==> config.mk <==
export PLATFORM = asap7
export DESIGN_NAME = bus_slave_flat
export DESIGN_NICKNAME = d
export VERILOG_FILES = /design/src/rtl/bus_if.sv /design/src/rtl/bus_slave.sv /design/src/flat_wrapper.sv
export SDC_FILE = /design/constraint.sdc
export NUM_CORES = 1
export LEC_CHECK = 0
export BUFFER_PORTS_ARGS = -buffer_cell BUFx2_ASAP7_75t_R
export CORE_MARGIN = 0.5
export CORE_UTILIZATION = 45
export CORNER = TC
export CTS_BUF_LIST = BUFx4_ASAP7_75t_R BUFx8_ASAP7_75t_R
export DETAILED_ROUTE_END_ITERATION = 10
export PLACE_DENSITY_LB_ADDON = 0.3
export RECOVER_POWER = 100
export SLEW_MARGIN = 20
export SYNTH_ARGS = -nofsm -noshare
export SYNTH_HDL_FRONTEND = slang
export SYNTH_SLANG_ARGS = --single-unit
==> constraint.sdc <==
# times in ps, capacitances in fF
create_clock -name clk -period 280 [get_ports clk]
set_clock_uncertainty 5 [all_clocks]
set_input_delay 28 -clock clk [delete_from_list [all_inputs] [get_ports clk]]
set_output_delay 28 -clock clk [all_outputs]
set_load 1 [all_outputs]
==> src/rtl/bus_if.sv <==
// Valid/ready word bus between an upstream master and the receive buffer.
interface bus_if #(
  parameter int WIDTH = 32
);
  logic [WIDTH-1:0] data;
  logic             valid;
  logic             ready;

  modport master (
    output data,
    output valid,
    input  ready
  );

  modport slave (
    input  data,
    input  valid,
    output ready
  );
endinterface

==> src/rtl/bus_slave.sv <==
// Receive-side bus slave: accepts words over a valid/ready bus into a small
// FIFO, presents the oldest word downstream, and counts accepted transfers.
module bus_slave #(
  parameter int WIDTH = 32,
  parameter int DEPTH = 4
) (
  input  logic                     clk,
  input  logic                     reset_n,
  bus_if.slave                     bus,
  input  logic                     flush,
  output logic [WIDTH-1:0]         out_data,
  output logic                     out_valid,
  input  logic                     out_ready,
  output logic [$clog2(DEPTH):0]   level,
  output logic [15:0]              rx_count
);

  localparam int PW = $clog2(DEPTH);
  localparam int LW = PW + 1;

  logic [WIDTH-1:0] mem [DEPTH];
  logic [PW-1:0]    wr_ptr;
  logic [PW-1:0]    rd_ptr;
  logic             full;
  logic             push;
  logic             pop;

  // Ready comes only from stored occupancy and flush so a master can never
  // loop valid back into ready; reset_n gating holds it low while in reset.
  always_comb begin
    full      = (level == LW'(DEPTH));
    bus.ready = reset_n && !full && !flush;
    push      = bus.valid && bus.ready;
    out_valid = (level != '0);
    pop       = out_valid && out_ready && !flush;
    out_data  = mem[rd_ptr];
  end

  // Pointers, occupancy and transfer counter; flush wins over push/pop but
  // never touches the counter (push is already blocked while flushing).
  always_ff @(posedge clk or negedge reset_n) begin
    if (!reset_n) begin
      wr_ptr   <= '0;
      rd_ptr   <= '0;
      level    <= '0;
      rx_count <= '0;
    end else if (flush) begin
      wr_ptr <= '0;
      rd_ptr <= '0;
      level  <= '0;
    end else begin
      if (push) begin
        wr_ptr   <= wr_ptr + PW'(1);
        rx_count <= rx_count + 16'd1;
      end
      if (pop) begin
        rd_ptr <= rd_ptr + PW'(1);
      end
      case ({push, pop})
        2'b10:   level <= level + LW'(1);
        2'b01:   level <= level - LW'(1);
        default: level <= level;
      endcase
    end
  end

  // Word storage has no reset; only entries between the pointers are meaningful.
  always_ff @(posedge clk) begin
    if (push) begin
      mem[wr_ptr] <= bus.data;
    end
  end

endmodule

==> src/flat_wrapper.sv <==
// flat-port wrapper written by rule: the top's interface ports become plain ports
module bus_slave_flat 
#(
  parameter int WIDTH = 32,
  parameter int DEPTH = 4
)
  (clk, reset_n, flush, out_data, out_valid, out_ready, level, rx_count, bus_data, bus_valid, bus_ready);
  bus_if #(.WIDTH(WIDTH)) bus_i ();
  input  logic clk;
  input  logic reset_n;
  input  logic flush;
  output logic [WIDTH-1:0] out_data;
  output logic out_valid;
  input  logic out_ready;
  output logic [$clog2(DEPTH):0] level;
  output logic [15:0] rx_count;
  input wire logic [$bits(bus_i.data)-1:0] bus_data;
  input wire logic [$bits(bus_i.valid)-1:0] bus_valid;
  output wire logic [$bits(bus_i.ready)-1:0] bus_ready;
  assign bus_i.data = bus_data;
  assign bus_i.valid = bus_valid;
  assign bus_ready = bus_i.ready;
  bus_slave #(.WIDTH(WIDTH), .DEPTH(DEPTH)) u_core (.clk(clk), .reset_n(reset_n), .bus(bus_i), .flush(flush), .out_data(out_data), .out_valid(out_valid), .out_ready(out_ready), .level(level), .rx_count(rx_count));
endmodule
==> impl_metrics.env, run 1 <==
export IMPL_status="complete, but fails checks"
export IMPL_violations="setup timing"
export IMPL_num_vias=9061
export IMPL_die_area_sq_um=282.6
export IMPL_routed_via_density=7.798
export IMPL_die_y_um=16.81
export IMPL_design_area_sq_um=137.4
export IMPL_final_setup_worst_slack_ps=-48.68
export IMPL_rsz0062_at_grt="yes"
export IMPL_avgSynthCellArea_sq_um=0.1262
export IMPL_ctsRootBufferMaster="BUFx4"
export IMPL_diodes=0
export IMPL_min_period_over_period_pct=117.4
export IMPL_wl_per_cell_um=2.277
export IMPL_clock_path_buffers=2
export IMPL_fin_nets=1070
export IMPL_area_growth_pct=22.18
export IMPL_grt_ovfl_total=0
export IMPL_finalPower_mw=1.665
export IMPL_cp_required_ps=247
export IMPL_arrival_ps=296
export IMPL_drc_errors=0
export IMPL_p_per_area_mw_per_mm2=12110
export IMPL_synth_compound_area_share_pct=21.61
export IMPL_synthXorXnorAreaFrac_pct=2.178
export IMPL_synth_seq_area_share_pct=40.93
export IMPL_die_x_um=16.81
export IMPL_syn_inst=891
export IMPL_mostFrequentLayoutCells="INVx1 (156), DFFHQNx1 (128), BUFx2 (112), AO21x2 (88), AND5x1 (79)"
export IMPL_drv_slew=0
export IMPL_fillers=1293
export IMPL_rows=58
export IMPL_fin_cells=1162
export IMPL_ys_ff_latch=151
export IMPL_dp_cells=1064
export IMPL_grt_pass1_wl_um=4026
export IMPL_min_path_type="in -> reg"
export IMPL_dp_hpwl_um=1440
export IMPL_ir_drop_v=0.003950
export IMPL_whs_ps=4.789
export IMPL_synthSimpleGateAreaFrac_pct=22.13
export IMPL_ys_warn_count=1
export IMPL_final_common_cell="INVx1"
export IMPL_htree_levels=4
export IMPL_period_minus_slack_ps=328.7
export IMPL_core_area_sq_um=246.9
export IMPL_max_slew_worst_pin_slew_ps=161.2
export IMPL_max_freq_mhz=3042
export IMPL_synthDistinctLibCells=33
export IMPL_cts_tree="built"
export IMPL_p_leak_nw=131.7
export IMPL_place_area_sq_um=120.0
export IMPL_path_class="reg -> out"
export IMPL_drt_initial_drc_count=193
export IMPL_hold_viol=0
export IMPL_setup_viol=160
export IMPL_initial_core_util_pct=45.55
export IMPL_path_clk_slew_ps=18
export IMPL_fin_tns_setup_ps=-4631
export IMPL_drive_gt1_share_pct=41.49
export IMPL_cap_violations=0
export IMPL_cts_sinks=151
export IMPL_port_buffers=89
export IMPL_ios=90
export IMPL_crit_path_end_kind="output pin"
export IMPL_wl_um=2646
export IMPL_grt_max_degree=99
export IMPL_crit_fanout=32
export IMPL_insertion_delay_ps=81
export IMPL_synthAdderAreaFrac_pct=0
export IMPL_async_flop_share_pct=15.23
export IMPL_grt_pass1_vias=8069
export IMPL_routabilityCongestion=0.5474
export IMPL_slew_headroom_pct=49.62
export IMPL_critPathLaunchType="flop"
export IMPL_synth_comb_area_leader="simple AND/OR/NAND/NOR gates"
export IMPL_ant_nets=0
export IMPL_ys_flop_type="DFFHQNx1"
export IMPL_firstDrtPassIters=4
export IMPL_track_usage_pct=10.91
export IMPL_synth_area_sq_um=112.5
export IMPL_cts_buffers=17
## sequential cells by signal (all words and copies together), names as in the netlist
name	flops
u_core.wr_ptr	2
u_core.mem	128
u_core.level	3
u_core.rx_count	16
u_core.rd_ptr	2
## Yosys cell counts, types with 2 or more instances
| master | number | area share [%] |
|---|---|---|
| AND2x2 | 3 | 0.23 |
| AND3x1 | 8 | 0.62 |
| AND4x1 | 4 | 0.36 |
| AND5x1 | 100 | 10 |
| AO21x1 | 73 | 5.7 |
| AO21x2 | 88 | 8.0 |
| AOI21x1 | 6 | 0.62 |
| BUFx12f | 2 | 0.47 |
| BUFx2 | 71 | 4.6 |
| BUFx3 | 10 | 0.78 |
| BUFx6f | 9 | 1.2 |
| DFFASRHQNx1 | 23 | 7.8 |
| DFFHQNx1 | 128 | 33 |
| INVx1 | 154 | 6.0 |
| NAND2x1 | 34 | 2.6 |
| NOR2x1 | 36 | 2.8 |
| OA211x2 | 33 | 3.4 |
| OA21x2 | 37 | 3.4 |
| OR3x1 | 4 | 0.31 |
| OR4x1 | 8 | 0.73 |
| OR5x1 | 36 | 3.7 |
| XNOR2x1 | 3 | 0.47 |
| XNOR2x2 | 11 | 1.6 |
## where the power goes
group          leakage [nW]  internal, mW  switching (mW)
clock                  5.27         0.229           0.252
sequential             32.6         0.747          0.0519
combinational          93.8         0.215           0.170
## final cells by class
| type | instances | area (sq um) | share of cell area [%] |
|---|---|---|---|
| tie cells | 23 | 1.006 | 0.7320 |
| inverters | 156 | 6.823 | 4.965 |
| clock inverters | 13 | 1.210 | 0.8805 |
| multi-input cells | 491 | 55.91 | 40.69 |
| repair buffers | 193 | 19.95 | 14.51 |
| clock buffers | 19 | 3.106 | 2.260 |
| flip-flops and latches | 151 | 46.04 | 33.50 |
| well taps | 116 | 3.383 | 2.461 |
## path summary, 6_finish.rpt
path	from	end	slack [ps]	cells after the start
min in group asynchronous	reset_n	u_core.level[1]	22	5
min reg2reg	u_core.mem[0][12]	u_core.mem[0][12]	49	1
min	bus_valid	u_core.level[0]	5	4
max	u_core.rd_ptr[1]	out_data[29]	-49	5
max reg2reg	u_core.level[1]	u_core.mem[3][19]	-39	8
max in group asynchronous	reset_n	u_core.rd_ptr[1]	214	5
## repair_timing
| item | 4_1_cts | 5_1_grt |
|---|---|---|
| gates resized for setup | 44 | 70 |
| setup endpoints to repair | 33 | 156 |
| endpoints found under the hold margin | 146 | 0 |
| gates cloned | 5 | 8 |
| setup buffers | 6 | 7 |
| pin swaps | 13 | 12 |
| hold buffers | 41 | 0 |
## metal layers
metal / vias to the layer above / track usage [%] / routed length, um
M7: - / 0 / 0
M6: 0 / 0 / 0
M5: 0 / 1.943 / 36
M4: 67 / 3.104 / 300
M3: 682 / 21.03 / 1289
M2: 4898 / 27.35 / 1019
M1: 3414 / - / -
## worst max-delay path, stage by stage, from the launching register on
cell         delay [ps]
DFFASRHQNx1          65
BUFx3                32
BUFx10               34
OA211x2              36
AO21x1               25
BUFx2                21
## through the flow
stage          util (%)  worst slack [ps]
5_1_grt           55.66            -59.89
3_3_place_gp      48.61             10.79
3_5_place_dp      48.61             7.304
4_1_cts           52.78            -48.32
2_1_floorplan         -            -6.987
6_report          55.66            -48.68
## cell families after synthesis
kind of cell	count (synthesis)
buffers and inverters	248
AOI/OAI and AO/OA	240
and+or+nand+nor	236
DFF	151
xor gates and xnor gates	15
other	1
Power figures use the tool's default switching activity.
==> inputs of run 2 (changes only) <==
--- a/config.mk
+++ b/config.mk
@@ -14,4 +14,5 @@
 export PLACE_DENSITY_LB_ADDON = 0.3
 export RECOVER_POWER = 100
+export SKIP_LAST_GASP = 1
 export SLEW_MARGIN = 20
 export SYNTH_ARGS = -nofsm -noshare
--- a/constraint.sdc
+++ b/constraint.sdc
@@ -4,3 +4,3 @@
 set_input_delay 28 -clock clk [delete_from_list [all_inputs] [get_ports clk]]
 set_output_delay 28 -clock clk [all_outputs]
-set_load 1 [all_outputs]
+set_load 0.5 [all_outputs]
==> impl_metrics.env, run 2 (synthesis results as in run 1) <==
export IMPL_firstDrtPassIters=4
export IMPL_grtUsagem4_pct=2.797
export IMPL_min_path_type="in -> reg"
export IMPL_track_usage_pct=10.88
export IMPL_wl_per_cell_um=2.243
export IMPL_largest_register_ff_count=128
export IMPL_num_vias=8840
export IMPL_routed_via_density=7.721
export IMPL_clock_path_buffers=2
export IMPL_cp_required_ps=247
export IMPL_finalPower_mw=1.651
export IMPL_grt_pass1_vias=7812
export IMPL_cts_tree="built"
export IMPL_diodes=0
export IMPL_critPathLaunchType="flop"
export IMPL_fin_nets=1054
export IMPL_grtUsagem3_pct=20.52
export IMPL_path_class="reg -> out"
export IMPL_ir_drop_v=0.004250
export IMPL_drive_gt1_share_pct=37.51
export IMPL_rows=58
export IMPL_rsz0062_at_grt="yes"
export IMPL_drc_errors=0
export IMPL_cts_buffers=17
export IMPL_p_per_area_mw_per_mm2=12760
export IMPL_violations="setup timing"
export IMPL_period_minus_slack_ps=325.1
export IMPL_cts_sinks=151
export IMPL_core_area_sq_um=246.9
export IMPL_path_clk_slew_ps=18
export IMPL_htree_levels=4
export IMPL_grt_max_degree=102
export IMPL_crit_path_end_kind="output pin"
export IMPL_slew_headroom_pct=41.46
export IMPL_die_y_um=16.81
export IMPL_ios=90
export IMPL_status="complete, but fails checks"
export IMPL_ant_nets=0
export IMPL_mostFrequentLayoutCells="INVx1 (156), BUFx2 (137), DFFHQNx1 (128), AND5x1 (100), AO21x2 (88)"
export IMPL_final_setup_worst_slack_ps=-45.12
export IMPL_max_slew_worst_pin_slew_ps=187.3
export IMPL_grt_ovfl_total=0
export IMPL_regMostFlops="u_core.mem"
export IMPL_insertion_delay_ps=79
export IMPL_hold_viol=0
export IMPL_final_common_cell="INVx1"
export IMPL_arrival_ps=292
export IMPL_design_area_sq_um=129.3
export IMPL_routabilityCongestion=0.5494
export IMPL_dp_hpwl_um=1414
export IMPL_setup_viol=121
export IMPL_p_leak_nw=121.5
export IMPL_drt_initial_drc_count=177
export IMPL_initial_core_util_pct=45.55
export IMPL_whs_ps=2.189
export IMPL_grt_busiest_layer="M2"
export IMPL_top_regs="u_core.mem (128), u_core.rx_count (16), u_core.level (3)"
export IMPL_min_period_over_period_pct=116.1
export IMPL_crit_fanout=17
export IMPL_m2_usage_pct=28.28
export IMPL_cap_violations=0
export IMPL_area_growth_pct=14.98
export IMPL_wl_um=2568
export IMPL_die_area_sq_um=282.6
export IMPL_die_x_um=16.81
export IMPL_grt_pass1_wl_um=3986
export IMPL_ctsRootBufferMaster="BUFx4"
export IMPL_port_buffers=89
export IMPL_max_freq_mhz=3076
export IMPL_place_area_sq_um=120.0
export IMPL_drv_slew=0
## run 2: area by class of cell
class,instances,area [sq um]
clock buffers,21,3.528
clock inverters,10,0.8748
fillers,1325,117.6
inverters,156,6.838
multi-input cells,491,51.66
flip-flops and latches,151,46.04
well taps,116,3.383
tie cells,23,1.006
repair buffers,176,15.97
repair inverters,1,0.04374
## run 2: layer usage
metal	up-vias	wire, um	share of wire, %
M1	3382	-	-
M2	4834	1046	41
M3	566	1209	47
M4	58	270	11
M5	0	40	1.6
M6	0	0	0
M7	-	0	0
## run 2: worst max-delay path, stage by stage (launching register included)
cell         delay, ps
DFFASRHQNx1         62
BUFx6f              26
BUFx3               23
BUFx16f             25
OA211x2             32
AO21x1              23
BUFx2               19
## run 2: final timing paths
kind	end	from	slack [ps]	cells past startpoint
worst max-delay path	out_data[28]	u_core.rd_ptr[1]	-45	6
worst min-delay path	u_core.level[2]	out_ready	2	4
worst max register to register	u_core.mem[2][14]	u_core.level[1]	-8	6
worst min register to register	u_core.mem[0][12]	u_core.mem[0][12]	48	1
max in group asynchronous	u_core.rx_count[14]	reset_n	214	5
min in group asynchronous	u_core.rx_count[1]	reset_n	26	5
## run 2: timing repair
| action | CTS | global route |
|---|---|---|
| endpoints found under the setup margin | 33 | 71 |
| endpoints found under the hold margin | 138 | 0 |
| gates resized for setup | 5 | 13 |
| setup buffers | 5 | 2 |
| hold buffers | 41 | 0 |
| cloned | 6 | 1 |
| pin swaps | 1 | 3 |
## run 2: power breakdown
group | leakage (nW) | internal (mW) | switching [mW]
logic | 83.1 | 0.192 | 0.154
registers | 32.6 | 0.747 | 0.0481
clock network | 5.80 | 0.258 | 0.252
total | 122 | 1.20 | 0.453
## run 2: per-stage QoR
step / utilization (%) / std cells / TNS [ps] / setup WS, ps
after global placement: 48.59 / 1060 / 0 / 15.93
after CTS: 52.28 / 1142 / -1345 / -45.19
after global routing: 52.38 / 1145 / -3070 / -57.60
after detailed placement: 48.59 / 1060 / 0 / 16.53
final: 52.38 / 1145 / -1685 / -45.12
after floorplan: - / 913 / -105.0 / -6.987
==> inputs of run 3 (changes only) <==
Settings changed: ABC_CLOCK_PERIOD_IN_PS set to 280, PLACE_DENSITY set to 0.66, PLACE_DENSITY_LB_ADDON 0.3 to unset.
==> impl_metrics.env, run 3 (synthesis results as in run 1) <==
export IMPL_post_place_ws_ps=12.48
export IMPL_ir_drop_v=0.003523
export IMPL_crit_start="u_core.rd_ptr[1]"
export IMPL_firstDrtPassIters=4
export IMPL_cts_sinks=151
export IMPL_path_clk_slew_ps=17
export IMPL_die_y_um=16.81
export IMPL_largest_register_ff_count=128
export IMPL_max_slew_worst_pin_slew_ps=158.2
export IMPL_dp_hpwl_um=1388
export IMPL_p_leak_nw=124.1
export IMPL_switching_power_uw=445.8
export IMPL_routed_via_density=7.849
export IMPL_grt_pass1_wl_um=4146
export IMPL_drv_slew=0
export IMPL_p_int_mw=1.223
export IMPL_rows=58
export IMPL_top_layer="M5"
export IMPL_clock_power_share_pct=30.4
export IMPL_cap_violations=0
export IMPL_htree_levels=4
export IMPL_setup_viol=40
export IMPL_crit_path_end_kind="output pin"
export IMPL_regMostFlops="u_core.mem"
export IMPL_ff_latch_area_sq_um=46.04
export IMPL_slew_headroom_pct=50.57
export IMPL_arrival_ps=303
export IMPL_initial_core_util_pct=45.55
export IMPL_p_seq_share_pct=47.8
export IMPL_rsz0062_at_grt="yes"
export IMPL_m3_length_um=1276
export IMPL_ios=90
export IMPL_wl_um=2690
export IMPL_cts_tree="built"
export IMPL_track_usage_pct=11.53
export IMPL_max_freq_mhz=2980
export IMPL_fin_util_pct=52.94
export IMPL_die_area_sq_um=282.6
export IMPL_ant_nets=0
export IMPL_cp_required_ps=247
export IMPL_drive_gt1_share_pct=38.57
export IMPL_path_class="reg -> out"
export IMPL_core_area_sq_um=246.9
export IMPL_wl_per_cell_um=2.343
export IMPL_grt_ovfl_total=0
export IMPL_r2r_start="u_core.level[1]"
export IMPL_comb_power_share_pct=21.7
export IMPL_routabilityCongestion=0.5373
export IMPL_whs_ps=2.971
export IMPL_wl_m2_um=1078
export IMPL_sw_frac_of_total_pct=26.71
export IMPL_die_x_um=16.81
export IMPL_drc_errors=0
export IMPL_min_path_type="in -> reg"
export IMPL_period_minus_slack_ps=335.5
export IMPL_fin_nets=1057
export IMPL_diodes=0
export IMPL_wl_m4_um=287
export IMPL_area_growth_pct=16.21
export IMPL_hold_viol=0
export IMPL_final_common_cell="INVx1"
export IMPL_final_setup_worst_slack_ps=-55.53
export IMPL_port_buffers=89
export IMPL_grt_max_degree=99
export IMPL_reg2reg_to="u_core.rx_count[12]"
export IMPL_fillers=1369
export IMPL_p_per_area_mw_per_mm2=12760
export IMPL_top_regs="u_core.mem (128), u_core.rx_count (16), u_core.level (3)"
export IMPL_insertion_delay_ps=79
export IMPL_grt_pass1_vias=7980
export IMPL_worstSetupEndpoint="out_data[16]"
export IMPL_critPathLaunchType="flop"
export IMPL_finalPower_mw=1.669
export IMPL_clock_path_buffers=2
export IMPL_min_period_over_period_pct=119.8
export IMPL_rrSetupSlack_ps=-9
export IMPL_fin_tns_setup_ps=-1661
export IMPL_num_vias=9011
export IMPL_mostFrequentLayoutCells="INVx1 (156), DFFHQNx1 (128), BUFx2 (122), AND5x1 (100), AO21x2 (88)"
export IMPL_cts_buffers=17
export IMPL_violations="setup timing"
export IMPL_status="complete, but fails checks"
export IMPL_drt_initial_drc_count=259
export IMPL_reg2regPathDepth=7
export IMPL_multiInputGateArea_sq_um=52.18
export IMPL_crit_fanout=8
export IMPL_ctsRootBufferMaster="BUFx4"
-- run 3: changes by cell type in the layout (fill, tap and decap cells not counted), sizes merged --
cell / delta
INV: -3
BUF: +6
-- run 3: how the worst min path moves through the flow --
stage / startpoint / endpoint / slack [ps] / cells past startpoint
6_report: out_ready / u_core.level[2] / 3 / 4
4_1_cts: flush / u_core.rd_ptr[0] / 0.01 / 4
3_3_place_gp: flush / u_core.wr_ptr[1] / 43 / 2
2_1_floorplan: reset_n / u_core.level[0] / 2 / 0
5_1_grt: out_ready / u_core.level[2] / 0.5 / 4
3_5_place_dp: flush / u_core.wr_ptr[1] / 43 / 2
-- run 3: power groups by stage --
stage,sequential (mW),clock [mW],combinational [mW]
2_1_floorplan,0.814,0,0.252
3_3_place_gp,0.814,0,0.339
3_5_place_dp,0.815,0,0.340
4_1_cts,0.798,0.508,0.364
5_1_grt,0.800,0.531,0.381
6_report,0.798,0.508,0.363
-- run 3: repair_timing --
| action | CTS | global route |
|---|---|---|
| endpoints found under the hold margin | 140 | 1 |
| resized for setup | 30 | 11 |
| endpoints found under the setup margin | 33 | 69 |
| pin swaps | 23 | 3 |
| hold buffers | 41 | 1 |
| setup buffers | 7 | 0 |
| cloned | 8 | 0 |
-- run 3: layout make-up --
class	count	share of cell area, %
Clock buffer	23	2.911
Clock inverter	8	0.4573
Inverter	156	5.220
Multi-Input combinational cell	491	39.92
Sequential cell	151	35.22
Tap cell	116	2.588
Tie cell	23	0.7696
Timing Repair Buffer	180	12.92
-- run 3: worst max-delay path, stage by stage (launching register included) --
cell	delay [ps]
DFFASRHQNx1	71
BUFx6f	30
BUFx24	27
NAND2x2	9
OA211x2	37
AO21x1	26
BUFx3	20
-- run 3: routing by layer --
layer  GRT usage, %  vias up
M1                -     3387
M2            29.16     4951
M3            22.42      607
M4            2.533       66
M5            2.260        0
M6                0        0
M7                0        -
-- run 3: per-stage QoR --
step	instance area (sq um)	cells
final	130.7	1148
after global routing	130.7	1148
after CTS	130.8	1147
after detailed placement	119.8	1060
after global placement	119.8	1060
after floorplan	113.6	913
